File: config.mk
export PLATFORM = asap7
export DESIGN_NAME = fb_mem_arbiter
export DESIGN_NICKNAME = d
export VERILOG_FILES = /design/src/rtl/fb_mem_arbiter.sv
export SDC_FILE = /design/constraint.sdc
export NUM_CORES = 1
export LEC_CHECK = 0
export ABC_AREA = 1
export BUFFER_PORTS_ARGS = -buffer_cell BUFx2_ASAP7_75t_R
export CORE_MARGIN = 2
export CORE_UTILIZATION = 25
export CORNER = TC
export DETAILED_ROUTE_END_ITERATION = 12
export GPL_ROUTABILITY_DRIVEN = 0
export GPL_TIMING_DRIVEN = 0
export SLEW_MARGIN = 5
export SYNTH_ARGS = -nofsm -noshare
export SYNTH_HDL_FRONTEND = slang
export SYNTH_SLANG_ARGS = --single-unit
export TNS_END_PERCENT = 5
File: constraint.sdc
# times in ps, capacitances in fF
create_clock -name clock -period 310 [get_ports clock]
set_input_delay 62 -clock clock [delete_from_list [all_inputs] [get_ports clock]]
set_output_delay 62 -clock clock [all_outputs]
set_load 2 [all_outputs]
File: src/rtl/fb_mem_arbiter.sv
// fb_mem_arbiter: shares one frame-buffer command port between display, background and overlay engines
module fb_mem_arbiter #(
  parameter int ADDR_WIDTH = 31,
  parameter int MAX_BURST  = 16,
  parameter int TIMEOUT    = 64
) (
  input  logic                  clock,
  input  logic                  reset,
  input  logic                  dp_valid,
  input  logic [ADDR_WIDTH-1:0] dp_addr,
  input  logic                  dp_rnw,
  input  logic                  dp_last,
  output logic                  dp_ready,
  input  logic                  bg_valid,
  input  logic [ADDR_WIDTH-1:0] bg_addr,
  input  logic                  bg_rnw,
  input  logic                  bg_last,
  output logic                  bg_ready,
  input  logic                  ol_valid,
  input  logic [ADDR_WIDTH-1:0] ol_addr,
  input  logic                  ol_rnw,
  input  logic                  ol_last,
  output logic                  ol_ready,
  output logic                  mem_valid,
  output logic [ADDR_WIDTH-1:0] mem_addr,
  output logic                  mem_rnw,
  input  logic                  mem_ready,
  output logic [1:0]            grant,
  output logic                  timeout_pulse
);
  localparam int BW = $clog2(MAX_BURST + 1);
  localparam int TW = $clog2(TIMEOUT + 1);
  localparam logic [BW-1:0] BURST_CAP = BW'(MAX_BURST);
  localparam logic [TW-1:0] IDLE_LAST = TW'(TIMEOUT - 1);
  typedef enum logic {IDLE, GRANT} state_t;
  state_t state, state_n;
  logic [1:0] grant_n;
  logic [BW-1:0] burst, burst_n;
  logic [TW-1:0] idle, idle_n;
  logic rr_next, rr_n, pulse_n;
  logic sel_valid, sel_last, accept;
  // route the granted engine's command fields; grant 0 selects nothing so IDLE outputs are zero
  always_comb begin
    sel_valid = grant == 2'd1 ? dp_valid : grant == 2'd2 ? bg_valid : grant == 2'd3 ? ol_valid : 1'b0;
    sel_last  = grant == 2'd1 ? dp_last  : grant == 2'd2 ? bg_last  : grant == 2'd3 ? ol_last  : 1'b0;
    mem_rnw   = grant == 2'd1 ? dp_rnw   : grant == 2'd2 ? bg_rnw   : grant == 2'd3 ? ol_rnw   : 1'b0;
    mem_addr  = grant == 2'd1 ? dp_addr  : grant == 2'd2 ? bg_addr  : grant == 2'd3 ? ol_addr  : '0;
  end
  assign mem_valid = sel_valid;
  assign accept    = sel_valid & mem_ready;
  assign dp_ready  = grant == 2'd1 && mem_ready;
  assign bg_ready  = grant == 2'd2 && mem_ready;
  assign ol_ready  = grant == 2'd3 && mem_ready;
  // arbitration in IDLE; burst/idle accounting and release conditions in GRANT
  always_comb begin
    state_n = state;
    grant_n = grant;
    burst_n = burst;
    idle_n  = idle;
    rr_n    = rr_next;
    pulse_n = 1'b0;
    if (state == IDLE) begin
      grant_n = dp_valid ? 2'd1 : (bg_valid && ol_valid) ? (rr_next ? 2'd3 : 2'd2) :
                bg_valid ? 2'd2 : ol_valid ? 2'd3 : 2'd0;
      state_n = grant_n != 2'd0 ? GRANT : IDLE;
      rr_n    = grant_n == 2'd2 ? 1'b1 : grant_n == 2'd3 ? 1'b0 : rr_next;
    end else begin
      burst_n = burst + BW'(accept);
      idle_n  = sel_valid ? '0 : idle + TW'(1);
      pulse_n = !sel_valid && idle == IDLE_LAST;
      if ((accept && (sel_last || burst_n == BURST_CAP)) || pulse_n) begin
        state_n = IDLE;
        grant_n = 2'd0;
        burst_n = '0;
        idle_n  = '0;
      end
    end
  end
  // state register
  always_ff @(posedge clock) begin
    if (reset) begin
      state         <= IDLE;
      grant         <= 2'd0;
      burst         <= '0;
      idle          <= '0;
      rr_next       <= 1'b0;
      timeout_pulse <= 1'b0;
    end else begin
      state         <= state_n;
      grant         <= grant_n;
      burst         <= burst_n;
      idle          <= idle_n;
      rr_next       <= rr_n;
      timeout_pulse <= pulse_n;
    end
  end
endmodule

=== After elaboration in Yosys (flattened, before gate mapping) ===
Index checks and enable logic that the tools add are counted.

* Register bits: 17
* Output and inout bits: 39
* Word-level logic and storage cells: 58
* Input port bits: 105

* Equal/unequal tests: 8
* Bitwise gates (word level): 2
* Add/subtract/negate cells: 2
* Mux-type cells: 27
* Reductions and logical operators: 13

{| class="wikitable"
|+ Operators with widths
! kind !! number
|-
| 31-bit two-way mux || 3
|-
| 1-bit two-way mux || 15
|-
| 7-bit two-way mux || 2
|-
| 2-bit two-way mux || 6
|-
| 2-bit equality test (second input constant) || 4
|-
| 7-bit by 1-bit adder with 7-bit output (second input constant) || 1
|-
| 7-bit by 6-bit equality test with 1-bit output (second input constant) || 1
|-
| 1-bit logical AND || 6
|-
| 5-bit by 1-bit adder with 5-bit output || 1
|-
| 5-bit equality test (second input constant) || 1
|-
| 5-bit two-way mux || 1
|-
| 2-bit nonzero test || 2
|-
| 2-bit by 1-bit equality test with 1-bit output (second input constant) || 1
|-
| 1-bit logical OR || 2
|-
| 2-bit by 1-bit != test with 1-bit output (second input constant) || 1
|-
| 2-bit AND reduction || 1
|-
| 2-bit OR reduction || 1
|-
| 1-bit AND || 1
|-
| 1-bit logical NOT || 1
|-
| 1-bit NOT || 1
|}

=== Depth between registers and ports, before layout ===
Gate-level depths: netlist of the first run.

* Word-level depth: 12
* Depth in mapped cells: 14
* Mapped depth without buffers: 13

=== Worst setup path before layout of the first run ===
Ideal clock, no wire load.

* Kind: register -> register
* From: reg grant[1]
* To: reg state
* Arrival: 332.3 ps
* Stages on the path, launching flop included: 12
* Data required time: 289.9 ps
* Setup time: 20.1 ps
* Buffers on the path: 0
* Path slack: -42.3 ps
* Clock period less this slack: 352.3 ps
* Cells stage by stage: DFFHQNx1 INVx2 NAND3x1 NAND2x1 OAI21x1 NOR3x2 NAND3x2 NAND2x1 NAND2x1 OAI21x1 AOI21x1 OA21x2

* Longest elaborated chain between the ends: 12
* Elaborated cells on any way between the ends: 19
* Classes of those cells: 1 x add/sub; 4 x eq/ne; 8 x mux; 1 x bitwise; 5 x reduce/logical

{| class="wikitable"
|+ RTL lines
! item !! line !! RTL
|-
| from (decl) || 28 || <nowiki>output logic [1:0] grant,</nowiki>
|-
| from (signal assigned) || 90 || <nowiki>grant <= grant_n;</nowiki>
|-
| 2-bit equality test || 44, 45 ||
|-
| 1-bit two-way mux (3 in series) || 44 || <nowiki>sel_valid = grant == 2'd1 ? dp_valid : grant == 2'd2 ? bg_valid : grant == 2'd3 ? ol_valid : 1'b0;</nowiki>
|-
| 1-bit AND || 50 || <nowiki>assign accept = sel_valid & mem_ready;</nowiki>
|-
| 5-bit by 1-bit adder with 5-bit output || 68 || <nowiki>burst_n = burst + BW'(accept);</nowiki>
|-
| 5-bit equality test || 71 || <nowiki>if ((accept && (sel_last || burst_n == BURST_CAP)) || pulse_n) begin</nowiki>
|-
| 1-bit logical OR || 71 ||
|-
| 1-bit logical AND || 71 ||
|-
| 1-bit logical OR * || 71 ||
|-
| 1-bit two-way mux * || 71 ||
|-
| 1-bit two-way mux * || 62 || <nowiki>if (state == IDLE) begin</nowiki>
|-
| to (signal assigned) || 89 || <nowiki>state <= state_n;</nowiki>
|-
| to (decl) || 36 || <nowiki>state_t state, state_n;</nowiki>
|}

Mark *: on every way between the ends. The rest lies on a longest branch, timed or not.
A chain may end at the register's enable or synchronous reset.

=== Final worst setup path of the first run ===
* From: reg grant[1]
* To: reg burst[1]

* Longest elaborated chain between the ends: 11
* Elaborated cells on any way between the ends: 18
* Classes of those cells: 1 x add/sub; 4 x eq/ne; 7 x mux; 1 x bitwise; 5 x reduce/logical

{| class="wikitable"
|+ RTL lines
! item !! line !! RTL
|-
| 2-bit equality test || 44, 45 ||
|-
| 1-bit two-way mux (3 in series) || 44 ||
|-
| 1-bit AND || 50 ||
|-
| 5-bit by 1-bit adder with 5-bit output || 68 ||
|-
| 5-bit equality test || 71 ||
|-
| 1-bit logical OR || 71 ||
|-
| 1-bit logical AND || 71 ||
|-
| 1-bit logical OR || 71 ||
|-
| 5-bit two-way mux * || 71 ||
|-
| to (signal assigned) || 91 || <nowiki>burst <= burst_n;</nowiki>
|-
| to (decl) || 38 || <nowiki>logic [BW-1:0] burst, burst_n;</nowiki>
|}

Marks and branches as above.

==> results of run 1 <==
==> routing by layer <==
| metal | global-route usage [%] | wire length (um) |
|---|---|---|
| M4 | 3.34 | 162 |
| M7 | 0 | 0 |
| M3 | 8.70 | 296 |
| M6 | 0 | 0 |
| M5 | 3.20 | 97 |
| M2 | 11.7 | 320 |
==> worst paths after layout <==
kind	cells after the start	from	slack, ps	endpoint
worst max-delay path	13	grant[1]$_SDFFE_PP0P_	-31	burst[1]$_SDFFE_PP0P_
worst min-delay path	2	reset	31	grant[1]$_SDFFE_PP0P_
worst max register to register	13	grant[1]$_SDFFE_PP0P_	-31	burst[1]$_SDFFE_PP0P_
worst min register to register	1	idle[5]$_SDFFE_PP0P_	52	idle[5]$_SDFFE_PP0P_
==> layout make-up <==
type | instances | area, um^2
flip-flops and latches | 17 | 4.97
well taps | 68 | 1.98
multi-input cells | 145 | 15.8
inverters | 29 | 1.34
plain buffers | 12 | 1.27
fillers | 436 | 50.4
repair buffers | 150 | 11.1
clock buffers | 4 | 0.423
==> metrics by stage <==
stage | std cells | util [%] | area [um^2] | setup slack (ps) | power, mW
finish | 425 | 42.3 | 36.9 | -31.1 | 0.215
CTS | 425 | 42.3 | 36.9 | -29.8 | 0.216
global route | 425 | 42.3 | 36.9 | -45.3 | 0.222
floorplan | 203 | - | 22.8 | -42.3 | 0.125
detailed placement | 413 | 40.3 | 35.2 | -65.2 | 0.168
global placement | 413 | 40.3 | 35.2 | -63.5 | 0.168
==> cells by family after synthesis <==
group                  Yosys count  synth area share (%)
buffers and inverters           41                  10.1
AND/OR/NAND/NOR                 54                  23.4
XOR/XNOR                         4                  2.94
flip-flops                      17                  21.7
AO/OA/AOI/OAI                   87                  41.8
==> power by group <==
part,switching (mW),internal [mW]
Combinational,0.0450,0.0547
Sequential,0.00180,0.0678
Clock,0.0217,0.0235
Total,0.0686,0.146
==> registers in the layout, indices dropped and copies added, names as in the netlist <==
| register | count |
|---|---|
| timeout_pulse | 1 |
| grant | 2 |
| rr_next | 1 |
| state | 1 |
| idle | 7 |
| burst | 5 |
==> critical path, stage by stage, from the launching register on <==
cell	delay, ps
DFFHQNx2	80
BUFx3	28
AND3x1	21
OAI21x1	28
BUFx3	27
XOR2x2	30
OAI21x1	10
NOR2x1	14
NAND2x1	14
OAI21x1	12
AOI21x1	15
BUFx3	27
NAND2x1	12
AOI21x1	12
==> placed cells by master (no fill, tap or decap), types with 3 or more instances in the layout <==
master / n
AO22x1: 32
AND3x1: 10
OAI21x1: 5
NOR2x2: 3
AOI21x1: 10
AO21x1: 36
BUFx3: 13
BUFx6f: 3
INVx1: 27
NAND2x1: 24
NOR2x1: 6
BUFx2: 148
DFFHQNx1: 16
AND2x2: 4
==> what timing repair did <==
action                     4_1_cts  5_1_grt
cloned                           0        0
setup buffers                    8        0
pin swaps                        7        1
resized for setup               17        1
setup endpoints to repair       41       40
==> flow_summary.toml, run 1 <==
[clock_network]
htreeDepth = 1
cts_sinks = 17
clk_pin_slew_ps = 31
clock-root-buffer = "BUFx2"
cts_tree = "done"
cts_buffers = 3
cts_max_path_buffers = 2
worstSkewPairLatency_ps = 46
cts_hold_buffers = 0

[timing]
rsz0062_at_grt = "yes"
finalSetupViolations = 38
layout_setup_ws_ps = -31.1
period_minus_slack_ps = 341
max_freq_mhz = 2930
worstMarginPinSlew_ps = 58.7
fin_crit_sh_pct = 110
setup_tns_ps = -907
hold_viol = 0
finalClockSkew_ps = 3.48
relSlewSlack_pct = 81.7
slew_viol_final = 0
holdWs_ps = 30.5

[floorplan]
die_area_um2 = 184
die_h_um = 13.6
num_io_pins = 144
fp-row-count = 34
die_x_um = 13.6
start_util_pct = 26.2
core_area_um2 = 87.2

[place]
io_buffers = 142
dp_hpwl_um = 782

[drt]
first_iter_violations = 13
wl_per_cell_um = 2.06
via_per_inst = 5.69
drc = 0
firstDrtPassIters = 2
via_count = 2417
postRouteAntennaNets = 0
wl_um = 877

[logic_synthesis]
postSynth.asyncResetShare_pct = 0
synth-seq-cells = 17
yosys-top-cells-count = "AO21x1, AO22x1, INVx1, NAND2x1, DFFHQNx1"
ys_types = 26
yosys-top-cells-area = "DFFHQNx1, AO22x1, AO21x1"
synth.most_common_cell = "AO21x1"
ys_seq_area_share_pct = 21.7
yosysWarningCount = 1
synthCells = 203
synth_top_area_cell = "DFFHQNx1"
synth_area_um2 = 22.8
synth_fp_nets = 308
synth-main-ff-cell = "DFFHQNx1"
syn_avg_cell_area_um2 = 0.112
synth_top_cell_area_share_pct = 21.7

[layout]
area_growth_pct = 61.6
antenna_cells = 0
nets = 463
drive_gt1_share_pct = 52.1

[grt]
grt_max_degree = 11
grt_pass1_wl_um = 1270
overflow = 0
grt_pass1_vias = 2354
track_usage_pct = 5.41

[setup_path]
crit_path_max_fanout = 5
startpoint_type = "flip-flop"
cp.required_ps = 346
critPathArrivalTime_ps = 377
crit_path_end_kind = "flip-flop"
critPathKind = "reg -> reg"

[run_status]
status = "complete, but fails checks"
violations = "setup timing"

[pwr]
power.leakage_nw = 34.6
p_per_area_mw_per_mm2 = 5820
peakVddDrop_mv = 1.52

[job]
maxCapViolCount = 0

[min_path]
hp-class = "in -> reg"
No activity file was read; power rests on OpenSTA's default activity.
==> inputs of run 2 (changes only) <==
PLACE_DENSITY = 0.59   (was not set)
SLEW_MARGIN = 20   (was 5)
==> run 2 against run 1 <==
- the flow still finishes with violations (setup timing)
- core utilization is 0.37 points higher
- wire length is 3.9% higher
- via count is 5.5% higher
- worst hold slack better by 1.6 ps
- cell count is 0.94% higher
- fmax is 0.11% lower
- largest cell class unchanged
==> flow_summary.toml, run 2 (synthesis gave the netlist of run 1 again) <==
[layout]
top_register = "idle"
drive_gt1_share_pct = 52.9
reg.largest.list = "idle: 7 flops, burst: 5 flops, grant: 2 flops"
final_area_um2 = 37.2
nets = 467
area_growth_pct = 63.0
largest_register_ffs = 7
mostFrequentLayoutCells = "BUFx2, AO21x1, AO22x1, INVx1, NAND2x1"
final_util_pct = 42.6
layout_commonest_cell = "BUFx2"
antenna_cells = 0
finalNonFillerCells = 429

[pwr]
peakVddDrop_mv = 1.61
power.leakage_nw = 35.1
p_total_uw = 205
p_per_area_mw_per_mm2 = 5520

[clock_network]
cts_max_path_buffers = 2
cts_buffers = 3
clock-root-buffer = "BUFx2"
clk_pin_slew_ps = 30
worstSkewPairLatency_ps = 45
htreeDepth = 1
cts_sinks = 17
cts_tree = "done"

[run_status]
status = "complete, but fails checks"
violations = "setup timing"

[drt]
via_per_inst = 5.95
postRouteAntennaNets = 0
wl_per_cell_um = 2.12
via_count = 2551
first_iter_violations = 38
firstDrtPassIters = 2
wl_um = 911
drc = 0

[setup_path]
slowest_stage = "DFFHQNx2"
critPathKind = "reg -> reg"
cp.required_ps = 345
slowest_delay_ps = 77
crit_path_max_fanout = 5
crit_buf_inv = 3
cpLargestDelayFamily = "compound AO/OA/AOI/OAI gates"
startpoint_type = "flip-flop"
crit_path_end_kind = "flip-flop"
path_cells = "INVx3, NAND3x1, NAND2x1, OAI21x1, BUFx3, XOR2x2, OAI21x1, NOR2x1, NAND2x1, OAI21x1, AOI21x1, BUFx3, NAND2x1, AOI21x1"
critPathArrivalTime_ps = 376

[timing]
period_minus_slack_ps = 342
layout_setup_ws_ps = -31.5
finalClockSkew_ps = 3.78
max_freq_mhz = 2930
hold_viol = 0
worstMarginPinSlew_ps = 58.5
relSlewSlack_pct = 81.7
rsz0062_at_grt = "yes"
fin_crit_sh_pct = 110
slew_viol_final = 0
finalSetupViolations = 39

[place]
io_buffers = 142
postPlaceCellArea_um2 = 35.2
dp_hpwl_um = 797
place_inst = 413
place_ws_ps = -66.7

[grt]
grt_pass1_wl_um = 1300
grtUsagem3_pct = 8.80
grt_pass1_vias = 2362
grtUsagem4_pct = 3.36
overflow = 0
grt_use_m2_pct = 12.0
grt.busiest_layer = "M2"
grt_max_degree = 11
track_usage_pct = 5.56

[floorplan]
fp-row-count = 34
num_io_pins = 144
die_h_um = 13.6
start_util_pct = 26.2
core_area_um2 = 87.2
die_x_um = 13.6
die_area_um2 = 184

[min_path]
hp-class = "in -> reg"

[job]
maxCapViolCount = 0
==> run 2: cell count changes in the layout (fill, tap and decap cells not counted) <==
cell    change
BUFx2       +3
BUFx6f      +2
BUFx10      -1
INVx1       -1
INVx2       +1
==> run 2: where the power goes <==
part	total (mW)	leakage, nW	internal [mW]	switching, mW
clock	0.0333	0.273	0.0132	0.0201
sequential	0.0696	3.81	0.0678	0.00181
combinational	0.103	31.1	0.0565	0.0461
total	0.205	35.1	0.137	0.0680
==> run 2: timing repair <==
action	in CTS	in global routing
setup endpoints to repair	41	41
endpoints found under the hold margin	0	0
hold buffers	0	0
setup buffers	7	5
pin swaps	11	7
gates resized for setup	13	3
==> run 2: worst paths after layout <==
check	from	endpoint	slack, ps	depth (start not counted)
worst min register to register	idle[5]$_SDFFE_PP0P_	idle[5]$_SDFFE_PP0P_	52	1
worst min-delay path	reset	grant[1]$_SDFFE_PP0P_	32	2
worst max register to register	grant[1]$_SDFFE_PP0P_	burst[3]$_SDFFE_PP0P_	-32	14
worst max-delay path	grant[1]$_SDFFE_PP0P_	burst[3]$_SDFFE_PP0P_	-32	14
==> run 2: cell type report <==
type | instances | area, um^2
repair buffers | 154 | 11.6
plain buffers | 12 | 1.24
fillers | 462 | 50.0
flip-flops and latches | 17 | 4.97
inverters | 29 | 1.36
multi-input cells | 145 | 15.8
well taps | 68 | 1.98
clock buffers | 4 | 0.292
==> run 2: layer usage <==
metal | wire length [um] | vias up
M7 | 0 | -
M6 | 0 | 0
M5 | 103 | 2
M4 | 168 | 82
M3 | 316 | 221
M2 | 322 | 1230
M1 | - | 1016
==> run 2: through the flow <==
stage | hold WS, ps | TNS [ps]
after floorplan | 51.4 | -315
after global placement | 52.4 | -499
after detailed placement | 53.1 | -512
after CTS | 31.5 | -1114
after global routing | 31.0 | -1404
final | 32.1 | -972
==> inputs of run 3 (changes only) <==
ABC_AREA = 0   (was 1)
CAP_MARGIN = 20   (was not set)
PLACE_DENSITY = 0.58   (was 0.59)
TNS_END_PERCENT = 50   (was 5)
==> run 3 against run 2 <==
- setup slack better by 21 ps
- the flow still finishes with violations (setup timing)
- fmax grew 6.6%
- wire length rose by 10%
- worst hold slack worse by 4.0 ps
- non-clock buffer count up 3
- critical path type is now reg -> out
- core utilization rose by 2.2 points
- cell count rose by 3.3%
- clock-buffer cell count unchanged
- sequential share of layout area fell by 1.3 points
- sequential power is 0.9% higher
==> flow_summary.toml, run 3 <==
[clock_network]
cts_buffers = 3
cts_hold_buffers = 0
htreeDepth = 1
cts_sinks = 17
cts_tree = "done"
clock-root-buffer = "BUFx2"
worstSkewPairLatency_ps = 45
cts_max_path_buffers = 2
clk_pin_slew_ps = 31

[timing]
period_minus_slack_ps = 320
max_freq_mhz = 3120
hold_viol = 0
relSlewSlack_pct = 81.3
slew_viol_final = 0
holdWs_ps = 28.0
rsz0062_at_grt = "yes"
worstMarginPinSlew_ps = 60.0
fin_crit_sh_pct = 103
layout_setup_ws_ps = -10.4
finalClockSkew_ps = 3.75
finalSetupViolations = 32

[setup_path]
ff2ff_setup_slack_ps = 10
startpoint_type = "flip-flop"
crit_path_max_fanout = 7
r2r_end = "burst[3]$_SDFFE_PP0P_"
reg2reg_from = "grant[1]$_SDFFE_PP0P_"
critPathArrivalTime_ps = 258
worst_r2r_path_depth = 10
cp.required_ps = 248
crit_path_end_kind = "output port"
critPathKind = "reg -> out"

[place]
io_buffers = 143
place_ws_ps = -13.4
dp_hpwl_um = 827
place_inst = 429

[layout]
finalNonFillerCells = 443
area_growth_pct = 71.0
antenna_cells = 0
final_util_pct = 44.9
nets = 479
mostFrequentLayoutCells = "BUFx2, AO21x1, AO22x1, BUFx3, AND2x2"
reg.largest.list = "idle: 7 flops, burst: 5 flops, grant: 2 flops"
layout_commonest_cell = "BUFx2"
drive_gt1_share_pct = 61.7
largest_register_ffs = 7
top_register = "idle"

[drt]
drc = 0
wl_per_cell_um = 2.27
postRouteAntennaNets = 0
wl_um = 1010
via_per_inst = 6.30
first_iter_violations = 27
via_count = 2790
firstDrtPassIters = 4

[grt]
grt_pass1_wl_um = 1430
grt_max_degree = 11
grt_pass1_vias = 2401
overflow = 0
track_usage_pct = 5.70

[min_path]
hold_path_startpoint = "reset"
hold_end = "grant[1]$_SDFFE_PP0P_"
holdPathStages = 2
hp-class = "in -> reg"

[logic_synthesis]
ys_seq_area_share_pct = 20.6
synth.most_common_cell = "AND2x2"
synth-main-ff-cell = "DFFHQNx1"
synth-seq-cells = 17
yosysWarningCount = 1
yosys-top-cells-area = "DFFHQNx1, AO22x1, AND2x2"
ys_types = 25
yosys-top-cells-count = "AND2x2, AO21x1, AO22x1, DFFHQNx1, BUFx2"
postSynth.asyncResetShare_pct = 0
synthCells = 216
synth_fp_nets = 321
synth_top_cell_area_share_pct = 20.6
synth_top_area_cell = "DFFHQNx1"
synth_area_um2 = 24.1
syn_avg_cell_area_um2 = 0.112

[run_status]
status = "complete, but fails checks"
violations = "setup timing"

[floorplan]
num_io_pins = 144
core_area_um2 = 91.9
start_util_pct = 26.2
die_x_um = 13.8
die_h_um = 13.8
die_area_um2 = 191
fp-row-count = 35

[job]
maxCapViolCount = 0

[pwr]
power.leakage_nw = 40.8
p_per_area_mw_per_mm2 = 5720
peakVddDrop_mv = 1.46
==> run 3: changes by cell type after synthesis, moves of 4 or more <==
cell,previous run,this run
INVx1,27,12
AOI21x1,10,4
OR3x1,1,8
NAND2x1,25,5
AND2x2,4,43
AND4x1,0,4
BUFx2,9,15
==> run 3: worst max path at each step <==
stage	cells past startpoint	to	startpoint	slack (ps)
global placement	6	mem_addr[10]	grant[1]$_SDFFE_PP0P_	-12
floorplan	8	burst[3]$_SDFFE_PP0P_	grant[1]$_SDFFE_PP0P_	18
finish	6	mem_addr[23]	grant[1]$_SDFFE_PP0P_	-10
global route	7	mem_addr[10]	grant[1]$_SDFFE_PP0P_	-19
CTS	6	mem_addr[27]	grant[1]$_SDFFE_PP0P_	-10
detailed placement	8	burst[3]$_SDFFE_PP0P_	grant[1]$_SDFFE_PP0P_	-13
==> run 3: metrics by stage <==
| stage | power [mW] | setup TNS (ps) | area (um^2) |
|---|---|---|---|
| 2_1_floorplan | 0.137 | 0 | 24.1 |
| 6_report | 0.236 | -237 | 41.2 |
| 4_1_cts | 0.221 | -208 | 38.0 |
| 5_1_grt | 0.245 | -524 | 41.2 |
| 3_5_place_dp | 0.181 | -280 | 36.6 |
| 3_3_place_gp | 0.181 | -234 | 36.6 |
==> run 3: metal layers <==
metal  routed length (um)  track usage, %
M7                      0               0
M6                      0               0
M5                     95            3.09
M4                    161            3.75
M3                    361            8.61
M2                    387            13.0
==> run 3: critical path: stages (launching register included) <==
cell      delay, ps
DFFHQNx2         69
BUFx6f           30
BUFx6f           24
AND2x2           20
AO21x1           20
AO22x1           25
BUFx2            23
==> run 3: power breakdown <==
group          internal [mW]  leakage, nW  switching, mW
logic                 0.0806         36.7         0.0512
registers             0.0677         3.81        0.00255
clock network         0.0132        0.273         0.0206
==> run 3: layout make-up <==
| class | count | area, um^2 |
|---|---|---|
| fill | 487 | 50.7 |
| multi-input combinational | 171 | 18.5 |
| timing repair buffer | 153 | 12.1 |
| sequential | 17 | 4.97 |
| buffer | 16 | 2.70 |
| tap | 70 | 2.04 |
| inverter | 12 | 0.569 |
| clock buffer | 4 | 0.292 |
==> run 3: logic make-up after synthesis <==
family,Yosys count,share of synthesized area [%]
xor gates and xnor gates,1,0.665
and+or+nand+nor,82,30.7
buffers and inverters,28,7.32
DFF,17,20.6
AOI/OAI and AO/OA,88,40.7
==> run 3: repair_timing <==
| item | in CTS | in global routing |
|---|---|---|
| setup buffers | 1 | 4 |
| resized for setup | 42 | 53 |
| pin swaps | 0 | 13 |
| endpoints found under the setup margin | 38 | 32 |
| hold endpoints to repair | 0 | 0 |
| gates cloned | 0 | 5 |
